File: config.mk
export PLATFORM = asap7
export DESIGN_NAME = i2c_scheduler
export DESIGN_NICKNAME = d
export VERILOG_FILES = /design/src/rtl/i2c_scheduler_pkg.sv /design/src/rtl/i2c_scheduler_rr_arbiter.sv /design/src/rtl/i2c_scheduler.sv
export SDC_FILE = /design/constraint.sdc
export NUM_CORES = 1
export LEC_CHECK = 0
export CORE_ASPECT_RATIO = 0.7
export CORE_UTILIZATION = 27
export CORNER = TC
export CTS_BUF_LIST = BUFx2_ASAP7_75t_R
export DETAILED_ROUTE_END_ITERATION = 12
export DONT_BUFFER_PORTS = 1
export PLACE_DENSITY = 0.45
export SYNTH_ARGS = -nofsm -noshare
export SYNTH_HDL_FRONTEND = slang
export SYNTH_SLANG_ARGS = --single-unit
File: constraint.sdc
# times in ps, capacitances in fF
create_clock -name clk -period 307 [get_ports clk]
set_clock_uncertainty 10 [all_clocks]
set_input_delay 61.4 -clock clk [delete_from_list [all_inputs] [get_ports clk]]
set_output_delay 61.4 -clock clk [all_outputs]
set_load 1 [all_outputs]
File: src/rtl/i2c_scheduler_pkg.sv
// Shared definitions for the I2C scheduler: engine opcodes, FSM states and
// the per-step command table for register write/read descriptors.
package i2c_scheduler_pkg;

  localparam logic [1:0] OP_START = 2'd0;
  localparam logic [1:0] OP_WRITE = 2'd1;
  localparam logic [1:0] OP_READ  = 2'd2;
  localparam logic [1:0] OP_STOP  = 2'd3;

  localparam logic [2:0] WR_STEPS = 3'd5;
  localparam logic [2:0] RD_STEPS = 3'd7;

  typedef enum logic [1:0] {
    ST_IDLE,
    ST_ISSUE,
    ST_WAIT,
    ST_DONE
  } state_e;

  function automatic logic [1:0] step_op(input logic rw, input logic [2:0] step);
    logic [1:0] op;
    op = OP_STOP;
    if (!rw) begin
      case (step)
        3'd0:              op = OP_START;
        3'd1, 3'd2, 3'd3:  op = OP_WRITE;
        default:           op = OP_STOP;
      endcase
    end else begin
      case (step)
        3'd0, 3'd3:        op = OP_START;
        3'd1, 3'd2, 3'd4:  op = OP_WRITE;
        3'd5:              op = OP_READ;
        default:           op = OP_STOP;
      endcase
    end
    return op;
  endfunction

  function automatic logic [7:0] step_data(input logic rw, input logic [2:0] step,
                                           input logic [6:0] addr, input logic [7:0] regi,
                                           input logic [7:0] wdata);
    logic [7:0] d;
    d = 8'h00;
    case (step)
      3'd1:    d = {addr, 1'b0};
      3'd2:    d = regi;
      3'd3:    d = rw ? 8'h00 : wdata;
      3'd4:    d = rw ? {addr, 1'b1} : 8'h00;
      default: d = 8'h00;
    endcase
    return d;
  endfunction

  function automatic logic [2:0] stop_step(input logic rw);
    return rw ? (RD_STEPS - 3'd1) : (WR_STEPS - 3'd1);
  endfunction

endpackage

File: src/rtl/i2c_scheduler_rr_arbiter.sv
// Round-robin arbiter: first set request at or above the pointer, with wrap.
// Purely combinational; the owner keeps and advances the pointer register.
module rr_arbiter #(
  parameter int N  = 3,
  parameter int IW = $clog2(N)
) (
  input  logic [N-1:0]  req_i,
  input  logic [IW-1:0] ptr_i,
  output logic [N-1:0]  grant_o,
  output logic [IW-1:0] idx_o,
  output logic          any_o
);

  int j;

  // Scan from the farthest offset down so the nearest request wins last.
  always_comb begin
    grant_o = '0;
    idx_o   = '0;
    any_o   = 1'b0;
    j       = 0;
    for (int off = N - 1; off >= 0; off--) begin
      j = int'(ptr_i) + off;
      if (j >= N) j = j - N;
      if (req_i[j]) begin
        grant_o    = '0;
        grant_o[j] = 1'b1;
        idx_o      = IW'(j);
        any_o      = 1'b1;
      end
    end
  end

endmodule

File: src/rtl/i2c_scheduler.sv
// Shares one byte-level I2C engine between N_REQ requesters: round-robin grant,
// descriptor expansion into START/WRITE/READ/STOP, with a per-command watchdog.
module i2c_scheduler
  import i2c_scheduler_pkg::*;
#(
  parameter int N_REQ   = 3,
  parameter int TIMEOUT = 4096
) (
  input  logic               clk,
  input  logic               rst,
  input  logic [N_REQ-1:0]   req,
  input  logic [N_REQ-1:0]   req_rw,
  input  logic [7*N_REQ-1:0] req_addr,
  input  logic [8*N_REQ-1:0] req_reg,
  input  logic [8*N_REQ-1:0] req_wdata,
  output logic [N_REQ-1:0]   done,
  output logic               err,
  output logic [7:0]         rdata,
  output logic               busy,
  output logic               cmd_valid,
  input  logic               cmd_ready,
  output logic [1:0]         cmd_op,
  output logic [7:0]         cmd_data,
  output logic               cmd_nack,
  input  logic               rsp_valid,
  input  logic [7:0]         rsp_data,
  input  logic               rsp_nack
);

  localparam int IW = $clog2(N_REQ);
  localparam int TW = $clog2(TIMEOUT + 1);

  state_e           state_q;
  logic [IW-1:0]    ptr_q, gnt_q;
  logic [N_REQ-1:0] gnt_oh_q;
  logic             rw_q, err_flag_q;
  logic [6:0]       addr_q;
  logic [7:0]       reg_q, wdata_q, rd_q;
  logic [2:0]       step_q;
  logic [TW-1:0]    wdog_q;

  logic [N_REQ-1:0] done_q;
  logic             err_q, busy_q, cmd_valid_q, cmd_nack_q;
  logic [7:0]       rdata_q, cmd_data_q;
  logic [1:0]       cmd_op_q;

  logic [N_REQ-1:0] arb_grant;
  logic [IW-1:0]    arb_idx;
  logic             arb_any;

  rr_arbiter #(.N(N_REQ), .IW(IW)) u_arb (
    .req_i   (req),
    .ptr_i   (ptr_q),
    .grant_o (arb_grant),
    .idx_o   (arb_idx),
    .any_o   (arb_any)
  );

  logic [1:0] cur_op, nxt_op;
  logic [2:0] step_d;
  logic [6:0] sel_addr;
  logic [7:0] sel_reg, sel_wdata;
  logic       accept, wdog_hit, go_done;

  always_comb begin
    sel_addr  = req_addr[7*int'(arb_idx) +: 7];
    sel_reg   = req_reg[8*int'(arb_idx) +: 8];
    sel_wdata = req_wdata[8*int'(arb_idx) +: 8];
    cur_op    = step_op(rw_q, step_q);
    accept    = cmd_valid_q & cmd_ready;
    wdog_hit  = (wdog_q == TW'(TIMEOUT - 1)) &&
                ((state_q == ST_ISSUE && !accept) || (state_q == ST_WAIT && !rsp_valid));
    go_done   = (cur_op == OP_STOP) && (wdog_hit || (state_q == ST_WAIT && rsp_valid));
    // A slave NACK or a stalled engine skips straight to the closing STOP.
    step_d    = step_q + 3'd1;
    if (wdog_hit || (state_q == ST_WAIT && cur_op == OP_WRITE && rsp_nack))
      step_d = stop_step(rw_q);
    nxt_op    = step_op(rw_q, step_d);
  end

  always_ff @(posedge clk or posedge rst) begin
    if (rst) begin
      state_q     <= ST_IDLE;
      ptr_q       <= '0;
      gnt_q       <= '0;
      gnt_oh_q    <= '0;
      rw_q        <= 1'b0;
      err_flag_q  <= 1'b0;
      addr_q      <= '0;
      reg_q       <= '0;
      wdata_q     <= '0;
      rd_q        <= '0;
      step_q      <= '0;
      wdog_q      <= '0;
      done_q      <= '0;
      err_q       <= 1'b0;
      rdata_q     <= '0;
      busy_q      <= 1'b0;
      cmd_valid_q <= 1'b0;
      cmd_op_q    <= OP_START;
      cmd_data_q  <= '0;
      cmd_nack_q  <= 1'b0;
    end else begin
      done_q <= '0;
      err_q  <= 1'b0;
      case (state_q)
        ST_IDLE: begin
          if (arb_any) begin
            gnt_q       <= arb_idx;
            gnt_oh_q    <= arb_grant;
            rw_q        <= req_rw[arb_idx];
            addr_q      <= sel_addr;
            reg_q       <= sel_reg;
            wdata_q     <= sel_wdata;
            step_q      <= '0;
            err_flag_q  <= 1'b0;
            wdog_q      <= '0;
            busy_q      <= 1'b1;
            cmd_valid_q <= 1'b1;
            cmd_op_q    <= OP_START;
            cmd_data_q  <= '0;
            cmd_nack_q  <= 1'b0;
            state_q     <= ST_ISSUE;
          end
        end
        ST_ISSUE, ST_WAIT: begin
          if (state_q == ST_ISSUE && accept) begin
            cmd_valid_q <= 1'b0;
            wdog_q      <= '0;
            state_q     <= ST_WAIT;
          end else if (go_done) begin
            cmd_valid_q <= 1'b0;
            done_q      <= gnt_oh_q;
            err_q       <= err_flag_q | wdog_hit;
            if (rw_q) rdata_q <= rd_q;
            state_q     <= ST_DONE;
          end else if (wdog_hit || (state_q == ST_WAIT && rsp_valid)) begin
            if (wdog_hit || (cur_op == OP_WRITE && rsp_nack)) err_flag_q <= 1'b1;
            if (!wdog_hit && cur_op == OP_READ) rd_q <= rsp_data;
            step_q      <= step_d;
            wdog_q      <= '0;
            cmd_valid_q <= 1'b1;
            cmd_op_q    <= nxt_op;
            cmd_data_q  <= step_data(rw_q, step_d, addr_q, reg_q, wdata_q);
            cmd_nack_q  <= (nxt_op == OP_READ);
            state_q     <= ST_ISSUE;
          end else begin
            wdog_q <= wdog_q + TW'(1);
          end
        end
        ST_DONE: begin
          busy_q  <= 1'b0;
          ptr_q   <= (gnt_q == IW'(N_REQ - 1)) ? '0 : gnt_q + IW'(1);
          state_q <= ST_IDLE;
        end
        default: state_q <= ST_IDLE;
      endcase
    end
  end

  assign done      = done_q;
  assign err       = err_q;
  assign rdata     = rdata_q;
  assign busy      = busy_q;
  assign cmd_valid = cmd_valid_q;
  assign cmd_op    = cmd_op_q;
  assign cmd_data  = cmd_data_q;
  assign cmd_nack  = cmd_nack_q;

endmodule

File: asap7_excerpts/config.mk
# Excerpt of asap7/config.mk
# A value set with ?= is a default, which the design's own settings replace.
export DONT_USE_CELLS          = *x1p*_ASAP7* *xp*_ASAP7*
export DONT_USE_CELLS          += SDF* ICG*
export MIN_ROUTING_LAYER       ?= M2
export MIN_CLK_ROUTING_LAYER   ?= M4
export MAX_ROUTING_LAYER       ?= M7
File: asap7_excerpts/tech.lef
# Excerpt of asap7/lef/asap7_tech_1x_201209.lef
LAYER M2
  TYPE ROUTING ;
  DIRECTION HORIZONTAL ;
  WIDTH 0.018 ;
  PITCH 0.045 0.036 ;
END M2
LAYER M3
  TYPE ROUTING ;
  DIRECTION VERTICAL ;
  PITCH 0.036 ;
  WIDTH 0.018 ;
END M3
LAYER M4
  TYPE ROUTING ;
  DIRECTION HORIZONTAL ;
  PITCH 0.048 ;
  WIDTH 0.024 ;
END M4
LAYER M5
  TYPE ROUTING ;
  DIRECTION VERTICAL ;
  PITCH 0.048 ;
  WIDTH 0.024 ;
END M5
LAYER M6
  TYPE ROUTING ;
  DIRECTION HORIZONTAL ;
  PITCH 0.064 ;
  WIDTH 0.032 ;
END M6
LAYER M7
  TYPE ROUTING ;
  DIRECTION VERTICAL ;
  PITCH 0.064 ;
  WIDTH 0.032 ;
  TYPE ROUTING ;
  DIRECTION VERTICAL ;
END M7
# Excerpt of asap7/lef/asap7sc7p5t_28_R_1x_220121a.lef
SITE asap7sc7p5t
  CLASS CORE ;
  SIZE 0.054 BY 0.270 ;
END asap7sc7p5t
File: asap7_excerpts/setRC.tcl
# Excerpt of asap7/setRC.tcl
# kohm/um and fF/um, for estimates until the routed wires are extracted.
set_layer_rc -layer M2 -resistance 4.62311E-02 -capacitance 1.84542E-01
set_layer_rc -layer M3 -resistance 3.63251E-02 -capacitance 1.53955E-01
set_layer_rc -layer M4 -resistance 2.03083E-02 -capacitance 1.89434E-01
set_layer_rc -layer M5 -resistance 1.93005E-02 -capacitance 1.71593E-01
set_layer_rc -layer M6 -resistance 1.18619E-02 -capacitance 1.76146E-01
set_layer_rc -layer M7 -resistance 1.25311E-02 -capacitance 1.47030E-01
set_wire_rc -signal -resistance 3.23151E-02 -capacitance 1.73323E-01
set_wire_rc -clock -resistance 5.13971E-02 -capacitance 1.44549E-01
File: asap7_excerpts/cells.lib
/* Excerpt of the cell library that the flow read, with its values unchanged. Cells: for some kinds
   of gate, the type with the most instances after synthesis of the first run. Some cells of the
   worst setup path after synthesis of the first run are included. Some of that path's arcs have
   their delay table, in full. Further tables are examples, with their first few index points only.
   Units and nominal conditions, the same in each file, are given once. Other cells, attributes and
   tables are omitted. */
/* asap7/lib/NLDM/asap7sc7p5t_AO_RVT_TT_nldm_211120.lib.gz */
library (asap7sc7p5t_AO_RVT_TT_nldm_211120) {
  delay_model : table_lookup;
  capacitive_load_unit (1,ff);
  leakage_power_unit : "1pW";
  time_unit : "1ps";
  voltage_unit : "1V";
  nom_temperature : 25;
  nom_voltage : 0.7;
  operating_conditions (PVT_0P7V_25C) {
    process : 1;
    temperature : 25;
    voltage : 0.7;
  }
  cell (AOI21x1_ASAP7_75t_R) {
    area : 0.11664;
    leakage_power () {
      value : 126.959;
    }
    pin (Y) {
      direction : output;
      function : "(!A1 * !B) + (!A2 * !B)";
    }
    pin (A1) {
      direction : input;
      capacitance : 1.11252;
      rise_capacitance : 1.09883;
      fall_capacitance : 1.11252;
    }
    pin (A2) {
      direction : input;
      capacitance : 0.963289;
      rise_capacitance : 0.963289;
      fall_capacitance : 0.962465;
    }
    pin (B) {
      direction : input;
      capacitance : 1.13437;
      rise_capacitance : 1.13437;
      fall_capacitance : 1.1324;
    }
  }
}
/* asap7/lib/NLDM/asap7sc7p5t_INVBUF_RVT_TT_nldm_220122.lib.gz */
library (asap7sc7p5t_INVBUF_RVT_TT_nldm_211120) {
  lu_table_template (delay_template_7x7_x1) {
    variable_1 : input_net_transition;
    variable_2 : total_output_net_capacitance;
  }
  cell (BUFx6f_ASAP7_75t_R) {
    area : 0.1458;
    pin (Y) {
      direction : output;
      function : "A";
      timing () {
        related_pin : "A";
        timing_sense : positive_unate;
        timing_type : combinational;
        cell_rise (delay_template_7x7_x1) {
          index_1 ("5, 10, 20, 40, 80, 160, 320");
          index_2 ("2.88, 5.76, 11.52, 23.04, 46.08, 92.16, 184.32");
          values ( \
            "14.6889, 17.1104, 21.3629, 29.3102, 44.8283, 75.684, 137.297", \
            "16.4199, 18.8364, 23.095, 31.0416, 46.5694, 77.4367, 139.047", \
            "19.7255, 22.1322, 26.3731, 34.3126, 49.7557, 80.5637, 142.182", \
            "24.7103, 27.1907, 31.4782, 39.4574, 54.9336, 85.8037, 147.427", \
            "31.5073, 34.1041, 38.4662, 46.4557, 61.9693, 92.7839, 154.335", \
            "40.4254, 43.3018, 47.886, 55.9021, 71.342, 102.21, 164.215", \
            "51.7087, 55.0676, 60.1395, 68.4044, 83.7605, 114.497, 176.085" \
          );
        }
      }
    }
    pin (A) {
      direction : input;
      capacitance : 1.20287;
      rise_capacitance : 1.20169;
      fall_capacitance : 1.20287;
    }
  }
  cell (INVx1_ASAP7_75t_R) {
    area : 0.04374;
    leakage_power () {
      value : 51.1588;
    }
    pin (Y) {
      direction : output;
      function : "!A";
    }
    pin (A) {
      direction : input;
      capacitance : 0.619928;
      rise_capacitance : 0.619928;
      fall_capacitance : 0.619647;
    }
  }
}
/* asap7/lib/NLDM/asap7sc7p5t_OA_RVT_TT_nldm_211120.lib.gz */
library (asap7sc7p5t_OA_RVT_TT_nldm_211120) {
  cell (OA211x2_ASAP7_75t_R) {
    area : 0.11664;
    leakage_power () {
      value : 158.446;
    }
    pin (Y) {
      direction : output;
      function : "(A1 * B * C) + (A2 * B * C)";
    }
    pin (A1) {
      direction : input;
      capacitance : 0.488092;
      rise_capacitance : 0.483123;
      fall_capacitance : 0.488092;
    }
    pin (A2) {
      direction : input;
      capacitance : 0.516908;
      rise_capacitance : 0.516651;
      fall_capacitance : 0.516908;
    }
    pin (B) {
      direction : input;
      capacitance : 0.393812;
      rise_capacitance : 0.393812;
      fall_capacitance : 0.387549;
    }
    pin (C) {
      direction : input;
      capacitance : 0.404454;
      rise_capacitance : 0.404454;
      fall_capacitance : 0.395856;
    }
  }
}
/* asap7/lib/NLDM/asap7sc7p5t_SEQ_RVT_TT_nldm_220123.lib */
library (asap7sc7p5t_SEQ_RVT_TT_nldm_220123) {
  power_lut_template (passive_power_template_7x1) {
    variable_1 : input_transition_time;
  }
  cell (DFFASRHQNx1_ASAP7_75t_R) {
    area : 0.37908;
    leakage_power () {
      value : 288.555;
    }
    pin (QN) {
      direction : output;
      function : "IQN";
    }
    pin (CLK) {
      direction : input;
      capacitance : 0.462899;
      rise_capacitance : 0.462899;
      fall_capacitance : 0.461096;
      internal_power () {
        when : "(!D * !RESETN * !SETN * !QN)";
        rise_power (passive_power_template_7x1) {
          index_1 ("5, 10, 20");
          values ( \
            "0.267014, 0.264108, 0.259228" \
          );
        }
      }
    }
    pin (D) {
      direction : input;
      capacitance : 0.561679;
      rise_capacitance : 0.561679;
      fall_capacitance : 0.558755;
    }
    pin (RESETN) {
      direction : input;
      capacitance : 0.73979;
      rise_capacitance : 0.73979;
      fall_capacitance : 0.737324;
    }
    pin (SETN) {
      direction : input;
      capacitance : 1.07945;
      rise_capacitance : 1.07724;
      fall_capacitance : 1.07945;
    }
    ff (IQN,IQNN) {
      clear : "!SETN";
      clocked_on : "CLK";
      next_state : "!D";
      preset : "!RESETN";
    }
  }
}
/* asap7/lib/NLDM/asap7sc7p5t_SIMPLE_RVT_TT_nldm_211120.lib.gz */
library (asap7sc7p5t_SIMPLE_RVT_TT_nldm_211120) {
  lu_table_template (delay_template_7x7_x1) {
    variable_1 : input_net_transition;
    variable_2 : total_output_net_capacitance;
  }
  cell (OR4x1_ASAP7_75t_R) {
    area : 0.10206;
    pin (Y) {
      direction : output;
      function : "(A) + (B) + (C) + (D)";
      timing () {
        related_pin : "C";
        timing_sense : positive_unate;
        timing_type : combinational;
        cell_fall (delay_template_7x7_x1) {
          index_1 ("5, 10, 20, 40, 80, 160, 320");
          index_2 ("0.72, 1.44, 2.88, 5.76, 11.52, 23.04, 46.08");
          values ( \
            "35.9731, 40.037, 46.6531, 57.6871, 77.3839, 115.103, 189.812", \
            "37.0221, 41.0928, 47.6996, 58.7343, 78.4318, 116.153, 190.878", \
            "39.0437, 43.1296, 49.7185, 60.7637, 80.4681, 118.192, 192.902", \
            "42.902, 46.9748, 53.553, 64.5761, 84.3151, 121.999, 196.723", \
            "48.9047, 53.1594, 59.9944, 71.2785, 91.1183, 128.847, 203.599", \
            "57.799, 62.252, 69.3914, 80.9664, 101.113, 139.253, 214.079", \
            "72.4638, 77.395, 85.0351, 97.0847, 117.632, 155.857, 231.049" \
          );
        }
      }
    }
    pin (A) {
      direction : input;
      capacitance : 0.596175;
      rise_capacitance : 0.596175;
      fall_capacitance : 0.592498;
    }
    pin (B) {
      direction : input;
      capacitance : 0.551855;
      rise_capacitance : 0.541074;
      fall_capacitance : 0.551855;
    }
    pin (C) {
      direction : input;
      capacitance : 0.547777;
      rise_capacitance : 0.537029;
      fall_capacitance : 0.547777;
    }
    pin (D) {
      direction : input;
      capacitance : 0.567232;
      rise_capacitance : 0.554792;
      fall_capacitance : 0.567232;
    }
  }
}
# Word level (Yosys, flattened, before mapping)
# Index checks and enable logic that the tools add are counted.
# word_totals
inputBits	88
reg_bits	83
# classes
n_mul	1
n_reduce_logical	41
shift	3
bitwise	4
n_eq_ne	26
n_lt_le_gt_ge	10
mux	88
add_sub_neg	8
# ops
cell	n
$ge A32 B1 Y1 const B	3
$lt A32 B4 Y1 const B	3
$mux W32	3
$ge A32 B3 Y1 const B	2
$sub A32 B3 Y32 const B	2
$mux W13	4
$mux W8	6
$shiftx A24 B6 Y8	2
$mux W3	11
$pmux W8 S4	1
$mux W2	15
$mux W1	28
$pmux W13 S2	1
$shiftx A21 B6 Y7	1
$pmux W2 S3	3
$pmux W8 S2	1
$add A13 B1 Y13 const B	1
$eq A13 B12 Y1 const B	1
$logic_and A1 B1 Y1	13
$eq A2 B2 Y1 const B	6
$eq A3 B2 Y1 const B	4
$eq A3 B3 Y1 const B	4
$pmux W2 S2	3
$reduce_or A3 Y1	4
31 further kinds	59

# Logic depth before layout (Yosys ltp)
# Gate-level depths: netlist of the first run.
# depth
ltp_word	18
mapped_depth	8

# Modules after synthesis
# From an unflattened synthesis of the first run, not the netlist that was laid out.
# hier_totals
hier_cells	496
hier_area_um2	70.203
# by_module_without_submodules
module	n_inst	cells_per_inst	seq_area_each_um2	area_each_um2
i2c_scheduler	1	481	31.464	68.716
rr_arbiter	1	15	0.000	1.487

# Worst setup path after synthesis of the first run
# OpenSTA, ideal clock, no wires.
# synth_timing
kind	reg2reg
startpoint	reg wdog_q[0]
endpoint	reg step_q[1]
path_stages_with_launch	8
setup_slack_ps	-37.7
n_path_buf	1
period_less_slack_ps	344.7
t_arrival_ps	314.1
setup_ps	20.6
path_cell_list	DFFASRHQNx1 OR4x1 OR3x2 AOI211x1 BUFx6f AOI21x1 NAND2x2 AO221x2
# synth_between
elab_chain_cells	8
# synth_lines
element	line	rtl
start, declared	i2c_scheduler.sv:40	logic [TW-1:0] wdog_q;
start signal, assigned	i2c_scheduler.sv:148	wdog_q <= wdog_q + TW'(1);
$eq A13 B12 Y1 (*)	i2c_scheduler.sv:71	wdog_hit = (wdog_q == TW'(TIMEOUT - 1)) &&
$logic_and A1 B1 Y1 (*)	i2c_scheduler.sv:71	
$logic_or A1 B1 Y1	i2c_scheduler.sv:76	if (wdog_hit || (state_q == ST_WAIT && cur_op == OP_WRITE && rsp_nack))
$mux W3	i2c_scheduler.sv:76	
$mux W3	i2c_scheduler.sv:137	end else if (wdog_hit || (state_q == ST_WAIT && rsp_valid)) begin
$mux W3	i2c_scheduler.sv:131	end else if (go_done) begin
$mux W3	i2c_scheduler.sv:127	if (state_q == ST_ISSUE && accept) begin
$pmux W3 S2	i2c_scheduler.sv:106	case (state_q)
end signal, assigned	i2c_scheduler.sv:140	step_q <= step_d;
end, declared	i2c_scheduler.sv:39	logic [2:0] step_q;
# Mark *: on every way between the ends. The rest lies on a longest branch, timed or not. The select of a mux whose other input is x is not followed.
# A chain may end at the register's enable or synchronous reset.

# Worst setup path after layout of the first run
# layout_timing
startpoint	reg wdog_q[6]
endpoint	reg cmd_nack_q, in the netlist cmd_nack
# layout_between
elab_chain_cells	13
# layout_lines
element	line	rtl
$eq A13 B12 Y1 (*)	i2c_scheduler.sv:71	
$logic_and A1 B1 Y1 (*)	i2c_scheduler.sv:71	
$logic_or A1 B1 Y1	i2c_scheduler.sv:76	
$mux W3	i2c_scheduler.sv:76	
$eq A3 B3 Y1, or another cell as far along	i2c_scheduler_pkg.sv:30	case (step)
$reduce_or A3 Y1, or another cell as far along	i2c_scheduler_pkg.sv:30	
$pmux W2 S3 / $pmux W2 S2 (equally long branches)	i2c_scheduler_pkg.sv:30, i2c_scheduler_pkg.sv:24	
$mux W2	i2c_scheduler_pkg.sv:23	if (!rw) begin
$eq A2 B2 Y1	i2c_scheduler.sv:145	cmd_nack_q <= (nxt_op == OP_READ);
$mux W1	i2c_scheduler.sv:137	
$mux W1	i2c_scheduler.sv:131	
$mux W1	i2c_scheduler.sv:127	
$pmux W1 S2	i2c_scheduler.sv:106	
end signal, assigned	i2c_scheduler.sv:145	
end, declared	i2c_scheduler.sv:43	logic err_q, busy_q, cmd_valid_q, cmd_nack_q;
# Marks and branches as above.

# Use of the excerpt's cells after synthesis of the first run
# synth_cell_usage
cell	n	area_um2
DFFASRHQNx1	81	30.705
INVx1	76	3.324
OA211x2	50	5.832
AOI21x1	46	5.365
OR4x1	7	0.714
BUFx6f	1	0.146
other types (32)	243	24.596
total	504	70.684

# Cell delays on the worst setup path before layout of the first run
# OpenSTA, ideal clock, no wires.
# synth_path_start
kind	reg2reg
launch_clk_at_ps	0.0
# synth_arcs
cell	arc	edge_in_out	input_transition_ps	output_load_fF	cell_delay_ps	t_out_ps
DFFASRHQNx1	CLK to QN	rise to fall	0.0	2.77	64.8	64.8
OR4x1	C to Y	fall to fall	37.4	2.24	50.1	114.9
OR3x2	C to Y	fall to fall	24.7	4.80	47.7	162.6
AOI211x1	B to Y	fall to rise	26.1	2.78	30.4	193.0
BUFx6f	A to Y	rise to rise	46.2	7.22	29.4	222.3
AOI21x1	A2 to Y	rise to fall	16.0	6.54	27.2	249.5
NAND2x2	A to Y	fall to rise	45.9	4.01	29.5	279.0
AO221x2	A2 to Y	rise to rise	32.3	0.56	35.1	314.1
# synth_path_end
t_arrival_ps	314.1
t_required_ps	276.4
setup_slack_ps	-37.7

==> results of run 1 <==
## flip-flops by register name, indices dropped and copies added (netlist names), 2 cells and up
register / cells
cmd_op: 2
wdog_q: 13
ptr_q: 2
step_q: 3
rdata: 8
rd_q: 8
state_q: 2
done: 3
wdata_q: 8
gnt_q: 2
addr_q: 7
reg_q: 8
cmd_data: 8
## power by group through the flow
stage | logic (mW) | registers [mW] | clock network (mW)
2_1_floorplan | 0.541 | 0.450 | 0
3_3_place_gp | 0.677 | 0.458 | 0
3_5_place_dp | 0.682 | 0.459 | 0
4_1_cts | 0.728 | 0.449 | 0.152
5_1_grt | 0.767 | 0.456 | 0.162
6_report | 0.725 | 0.448 | 0.146
## critical path, cell delays in order, from the launching register on
cell and delay, ps:
DFFASRHQNx1 69, OR3x1 36, OR5x2 60, AOI211x1 26, BUFx6f 26, OA21x2 32
OA21x2 29, AO32x2 28
## timing repair
action | in CTS | in global routing
pin swaps | 21 | 8
cloned | 5 | 0
gates resized for setup | 12 | 6
hold endpoints to repair | 48 | 7
hold buffers | 42 | 6
endpoints found under the setup margin | 50 | 50
setup buffers | 8 | 2
## layout make-up
cell class / count / area (sq um)
Sequential cell: 81 / 30.71
Fill cell: 1190 / 167.5
Clock inverter: 5 / 0.4082
Clock buffer: 9 / 0.6561
Tap cell: 98 / 2.858
Timing Repair Buffer: 122 / 10.98
Multi-Input combinational cell: 316 / 35.09
Inverter: 76 / 3.339
Tie cell: 81 / 3.543
## cell families (layout without fill, tap and decap cells)
family,Yosys count,in the layout
flops,81,81
xor+xnor,4,4
compound gates,186,187
simple gates,124,125
other cells,1,81
buf+inv,108,212
## cells in the final DEF, fill, tap and decap left out, drive strengths merged
master,instances
AO32,1
OA211,50
DFFASRHQN,81
AO22,1
OR3,36
BUF,131
INV,81
AND3,21
XOR2,1
NAND2,20
OA222,5
OAI22,9
NOR2,14
AOI21,46
AND2,7
AO211,2
OR4,9
AOI211,4
OR2,8
OA22,1
OA21,33
AO21,23
OAI21,5
AO31,1
OR5,1
AO221,6
AND4,7
NAND3,2
TIEHI,81
XNOR2,3
## worst paths after layout
check | cells after the start | endpoint | slack [ps]
max in group asynchronous | 4 | busy | 212
min | 4 | reg_q[6] | 8
min reg2reg | 1 | cmd_data[3] | 44
min in group asynchronous | 4 | cmd_op[1] | 16
max | 7 | cmd_nack | -26
max reg2reg | 7 | cmd_nack | -26
## per-stage QoR
stage | worst slack [ps] | hold slack [ps] | TNS [ps]
2_1_floorplan | -34.25 | 44.06 | -681.4
3_3_place_gp | -21.46 | 46.72 | -454.7
3_5_place_dp | -28.70 | 46.59 | -642.3
4_1_cts | -24.79 | 0.05508 | -758.8
5_1_grt | -33.53 | 0.7925 | -1255
6_report | -26.12 | 7.632 | -827.1
## layer usage
layer  vias to the layer above  track usage, %  wire length (microns)
M1                        2068               -                      -
M2                        3124           17.38                    840
M7                           -               0                      0
M3                         357           9.951                    701
M4                          50           3.566                    208
M5                           0           1.755                     48
M6                           0               0                      0
==> metrics.md, run 1 <==
| Metric | Value |
|---|---|
| Failing checks | `setup timing` |
| Ant. Diodes | `0` |
| H-tree depth | `3` |
| CTS root buffer | `BUFx2` |
| Share of cells above drive strength 1 | `about two fifths` |
| Final HPWL DP | `about 1400 microns` |
| XOR/XNOR Fraction of Synth Area | `less than 1%` |
| Critical path launch point | `wdog_q[6]` |
| Die Footprint | `~330 sq um` |
| GR Overflow Total | `0` |
| Pwr per Cell Area | `approximately 15000 nW/um^2` |
| Post-synthesis adder-cell area fraction | `0%` |
| Final setup margin | `-26.12 ps` |
| Final Net Count | `roughly 780` |
| Least-Margin Pin Slew | `131.8 ps` |
| Power, Total | `around 1.3 mW` |
| Post-route cell area | `about 90 sq um` |
| Switch share | `41.53%` |
| Area Growth Syn to Fin | `23.91%` |
| Final wirelength | `1798 microns` |
| Vias in the first global route | `around 4900` |
| Synth top area share | `a little over two fifths` |
| Setup violators final | `between 40 and 50` |
| Clock Power Share | `between 10% and 20%` |
| Vias post-DR | `5599` |
| Clk Latency, worst-skew pair | `around 70 ps` |
| Remaining routing DRC violations | `0` |
| Chip width | `21.34 microns` |
| Max_cap viols | `0` |
| Period utilisation layout | `108.5%` |
| Hold Crit Class | `input port to register` |
| Arrival time worst endpoint | `around 380 ps` |
| Syn Area/Cell | `between 0.1 and 0.15 sq um` |
| I/O pin cnt | `between 100 and 150` |
| Final std cells w/o fill | `788` |
| Placed cell areas | `about 81 sq um` |
| Most common cell in the netlist | `DFFASRHQNx1` |
| Int Power | `0.7718 mW` |
| Critical path fanouts, max | `8` |
| GPL Wtd Cong | `around 0.57` |
| #FFs+latches synth | `81` |
| Synth Flop Type | `DFFASRHQNx1` |
| Leading post-synthesis cells by cell area | `DFFASRHQNx1 (43%), OA211x2 (8.3%), AOI21x1 (7.6%)` |
| CTS tree | `built` |
| Drt first pass iters | `4` |
| Initial Util | `approximately 28%` |
| Warning count from the yosys run | `1` |
| Vias per inst | `7.105` |
| Sequential cell fraction of total power | `between 30% and 40%` |
| Crit Path Class | `register to register` |
| Dominant cell type by area after synthesis | `DFFASRHQNx1` |
| Sw Pwr | `0.5483 mW` |
| Tmin final | `around 330 ps` |
| Largest family of logic cells by synthesized area | `compound AO/OA/AOI/OAI gates` |
| Core Box Area | `~260 sq um` |
| Util after Layout | `about a third` |
| Reg2reg start | `wdog_q[6]` |
| Largest net degree at the start of global routing | `65` |
| Worst IR Drop VDD | `3.529 mV` |
| Placed Instances | `approximately 710` |
| Comb power frac | `55.0%` |
| DIE HEIGHT | `15.54 microns` |
| Initial DRC count | `about 160` |
| Share of the yosys chip area belonging to registers | `between 40 and 50%` |
| CP Capture Type | `register` |
| Global-route wire length before repair | `between 2000 and 3000 microns` |
| I/O Buffers | `0` |
| Netlist cell types | `38` |
| Synth Cell Area | `70.68 sq um` |
| Post-DRT Antenna Nets | `0` |
| Cts bufs inserted | `9` |
| Top post-synthesis cells by count | `DFFASRHQNx1 (81), INVx1 (76), OA211x2 (50)` |
| Routed len/inst | `around 2.3 microns` |
| Total track usage | `under 10%` |
| Ys async rst share | `100.0%` |
| # rows | `slightly below 50` |
| Final Hold Vio Count | `0` |
| Reg clk slew, reported paths | `approximately 43 ps` |
| Startpoint Class | `register` |
| Compound-Gate Fraction of Synth Area | `about 31%` |
| Max clock buf depth | `2` |
| Min-delay src | `req_reg[22]` |
| Slew Viols, Final | `0` |
| Maximum clock frequency | `around 3000 MHz` |
| Worst Path Required | `351 ps` |
| Simple-Gate Fraction of Synth Area | `16.30%` |
| Slew Limit Headroom | `58.80%` |
| P_leak | `69.06 nW` |
| CTS sink count | `81` |
| Status | `finished with violations` |
| Synth Instances | `504` |
| Unrepaired setup endpoints after global routing | `yes` |
(Power assumes the default switching activity.)
==> run 2, diff against run 1 <==
SKIP_CTS_REPAIR_TIMING = 1   (was default)
==> metrics.md, run 2 (synthesis results as in run 1) <==
| Metric | Value |
|---|---|
| H-tree depth | `3` |
| Crit path buffers/inverters | `1` |
| Max clock buf depth | `2` |
| Tmin final | `between 300 and 400 ps` |
| Chip width | `21.34 microns` |
| Unrepaired setup endpoints after global routing | `yes` |
| Maximum clock frequency | `a little under 3000 MHz` |
| Final HPWL DP | `approximately 1400 microns` |
| Status | `finished with violations` |
| Initial Util | `27.71%` |
| DIE HEIGHT | `15.54 microns` |
| Multi-input gate area | `about 35 sq um` |
| Most frequent cells in the layout | `DFFASRHQNx1 (81), TIEHIx1 (81), INVx1 (75), BUFx3 (60), BUFx2 (58)` |
| Crit-path slowest cell | `DFFASRHQNx1` |
| I/O Buffers | `0` |
| Final Hold Vio Count | `0` |
| Vias post-DR | `5528` |
| Biggest register | `wdog_q` |
| Setup violators final | `50` |
| Period utilisation layout | `109.6%` |
| Total track usage | `slightly above 6%` |
| Share of cells above drive strength 1 | `39.65%` |
| Post-route cell area | `87.51 sq um` |
| P_leak | `a little under 70 nW` |
| Fillers | `approximately 1200` |
| Arrival time worst endpoint | `about 380 ps` |
| Final wirelength | `1791 microns` |
| CP delay by family, top | `simple AND/OR/NAND/NOR gates` |
| Hold Crit Class | `input port to register` |
| Failing checks | `setup timing` |
| CTS root buffer | `BUFx2` |
| Worst Path Required | `around 350 ps` |
| Post-DRT Antenna Nets | `0` |
| Final setup margin | `-29.36 ps` |
| Initial DRC count | `about 170` |
| CTS sink count | `81` |
| Largest net degree at the start of global routing | `65` |
| Comb power frac | `54.7%` |
| Pwr per Cell Area | `around 15000 nW/um^2` |
| Core Box Area | `about 260 sq um` |
| Sw Pwr | `roughly 0.55 mW` |
| Drt first pass iters | `4` |
| Slew Limit Headroom | `between 50% and 60%` |
| Startpoint Class | `register` |
| Register cell area after layout | `30.71 sq um` |
| Int Power | `around 0.76 mW` |
| Placed cell areas | `just over 80 sq um` |
| Clock Power Share | `roughly 11%` |
| CP Cell Sequence | `OR3x1 > OR5x2 > AOI211x1 > BUFx6f > AOI21x1 > NAND2x2 > AO221x2` |
| Area Growth Syn to Fin | `23.80%` |
| Util after Layout | `around 34%` |
| Placed Instances | `roughly 700` |
| Ant. Diodes | `0` |
| Max reg flops | `13` |
| Cts bufs inserted | `9` |
| Max_cap viols | `0` |
| Slew Viols, Final | `0` |
| Vias in the first global route | `around 4600` |
| Least-Margin Pin Slew | `130.4 ps` |
| Worst IR Drop VDD | `3.544 mV` |
| Remaining routing DRC violations | `0` |
| Final std cells w/o fill | `just under 800` |
| Largest stage delay, worst path | `69 ps` |
| # rows | `49` |
| I/O pin cnt | `approximately 110` |
| Critical path fanouts, max | `8` |
| Crit Path Class | `register to register` |
| CP Capture Type | `register` |
| Sequential cell fraction of total power | `between 30% and 40%` |
| GR Overflow Total | `0` |
| Vias per inst | `7.006` |
| Reg clk slew, reported paths | `42 ps` |
| Power, Total | `around 1.3 mW` |
| CTS tree | `built` |
| GPL Wtd Cong | `around 0.57` |
| Routed len/inst | `around 2.3 microns` |
| Final Net Count | `776` |
| Global-route wire length before repair | `roughly 2600 microns` |
| WHS | `~8.4 ps` |
| Die Footprint | `331.5 sq um` |
| Clk Latency, worst-skew pair | `70 ps` |
| Switch share | `41.68%` |
run 2: cell types whose count changed in the layout (fill, tap and decap cells not counted):
cell	before	now
BUFx3	56	60
BUFx6f	15	12
NAND2x1	16	14
NAND2x2	4	6
NOR2x1	9	11
NOR2x2	5	3
AO21x1	20	19
AO21x2	3	4
run 2: worst reg2reg max path: cells and delay by family, from the launching register on:
family	cells	stage delay, ps
simple gates	3	127
flops	1	69
compound gates	3	88
buf+inv	1	27
run 2: worst paths after layout:
check	endpoint	slack [ps]	from	cells after the start
min	reg_q[6]	8	req_reg[22]	4
max reg2reg	cmd_data[5]	-29	wdog_q[6]	7
max	cmd_data[5]	-29	wdog_q[6]	7
min reg2reg	cmd_data[2]	44	cmd_data[2]	1
max in group asynchronous	busy	212	rst	4
min in group asynchronous	cmd_op[1]	16	rst	4
run 2: stage by stage:
| stage | worst slack, ps | TNS (ps) |
|---|---|---|
| floorplan | -34.25 | -681.4 |
| global placement | -21.46 | -454.7 |
| detailed placement | -28.70 | -642.3 |
| CTS | -34.74 | -993.1 |
| global route | -39.75 | -1376 |
| finish | -29.36 | -890.8 |
run 2: final cells by class:
type	instances	area share [%]
Clock buffer	9	0.7497
Clock inverter	5	0.4665
Inverter	76	3.815
Multi-Input combinational cell	316	40.12
Sequential cell	81	35.09
Tap cell	98	3.266
Tie cell	81	4.049
Timing Repair Buffer	123	12.45
run 2: power groups by stage:
stage | clock (mW) | combinational (mW) | sequential [mW]
after global routing | 0.162 | 0.759 | 0.456
after global placement | 0 | 0.677 | 0.458
after detailed placement | 0 | 0.682 | 0.459
after CTS | 0.152 | 0.683 | 0.449
final | 0.145 | 0.717 | 0.449
after floorplan | 0 | 0.541 | 0.450
run 2: layer usage:
metal / track usage, % / vias up / part of all wire (%) / routed length (microns)
M5: 1.657 / 0 / 2.4 / 43
M7: 0 / - / 0 / 0
M6: 0 / 0 / 0 / 0
M3: 9.081 / 311 / 39 / 705
M2: 16.42 / 3098 / 46 / 830
M4: 3.975 / 49 / 12 / 210
M1: - / 2070 / - / -
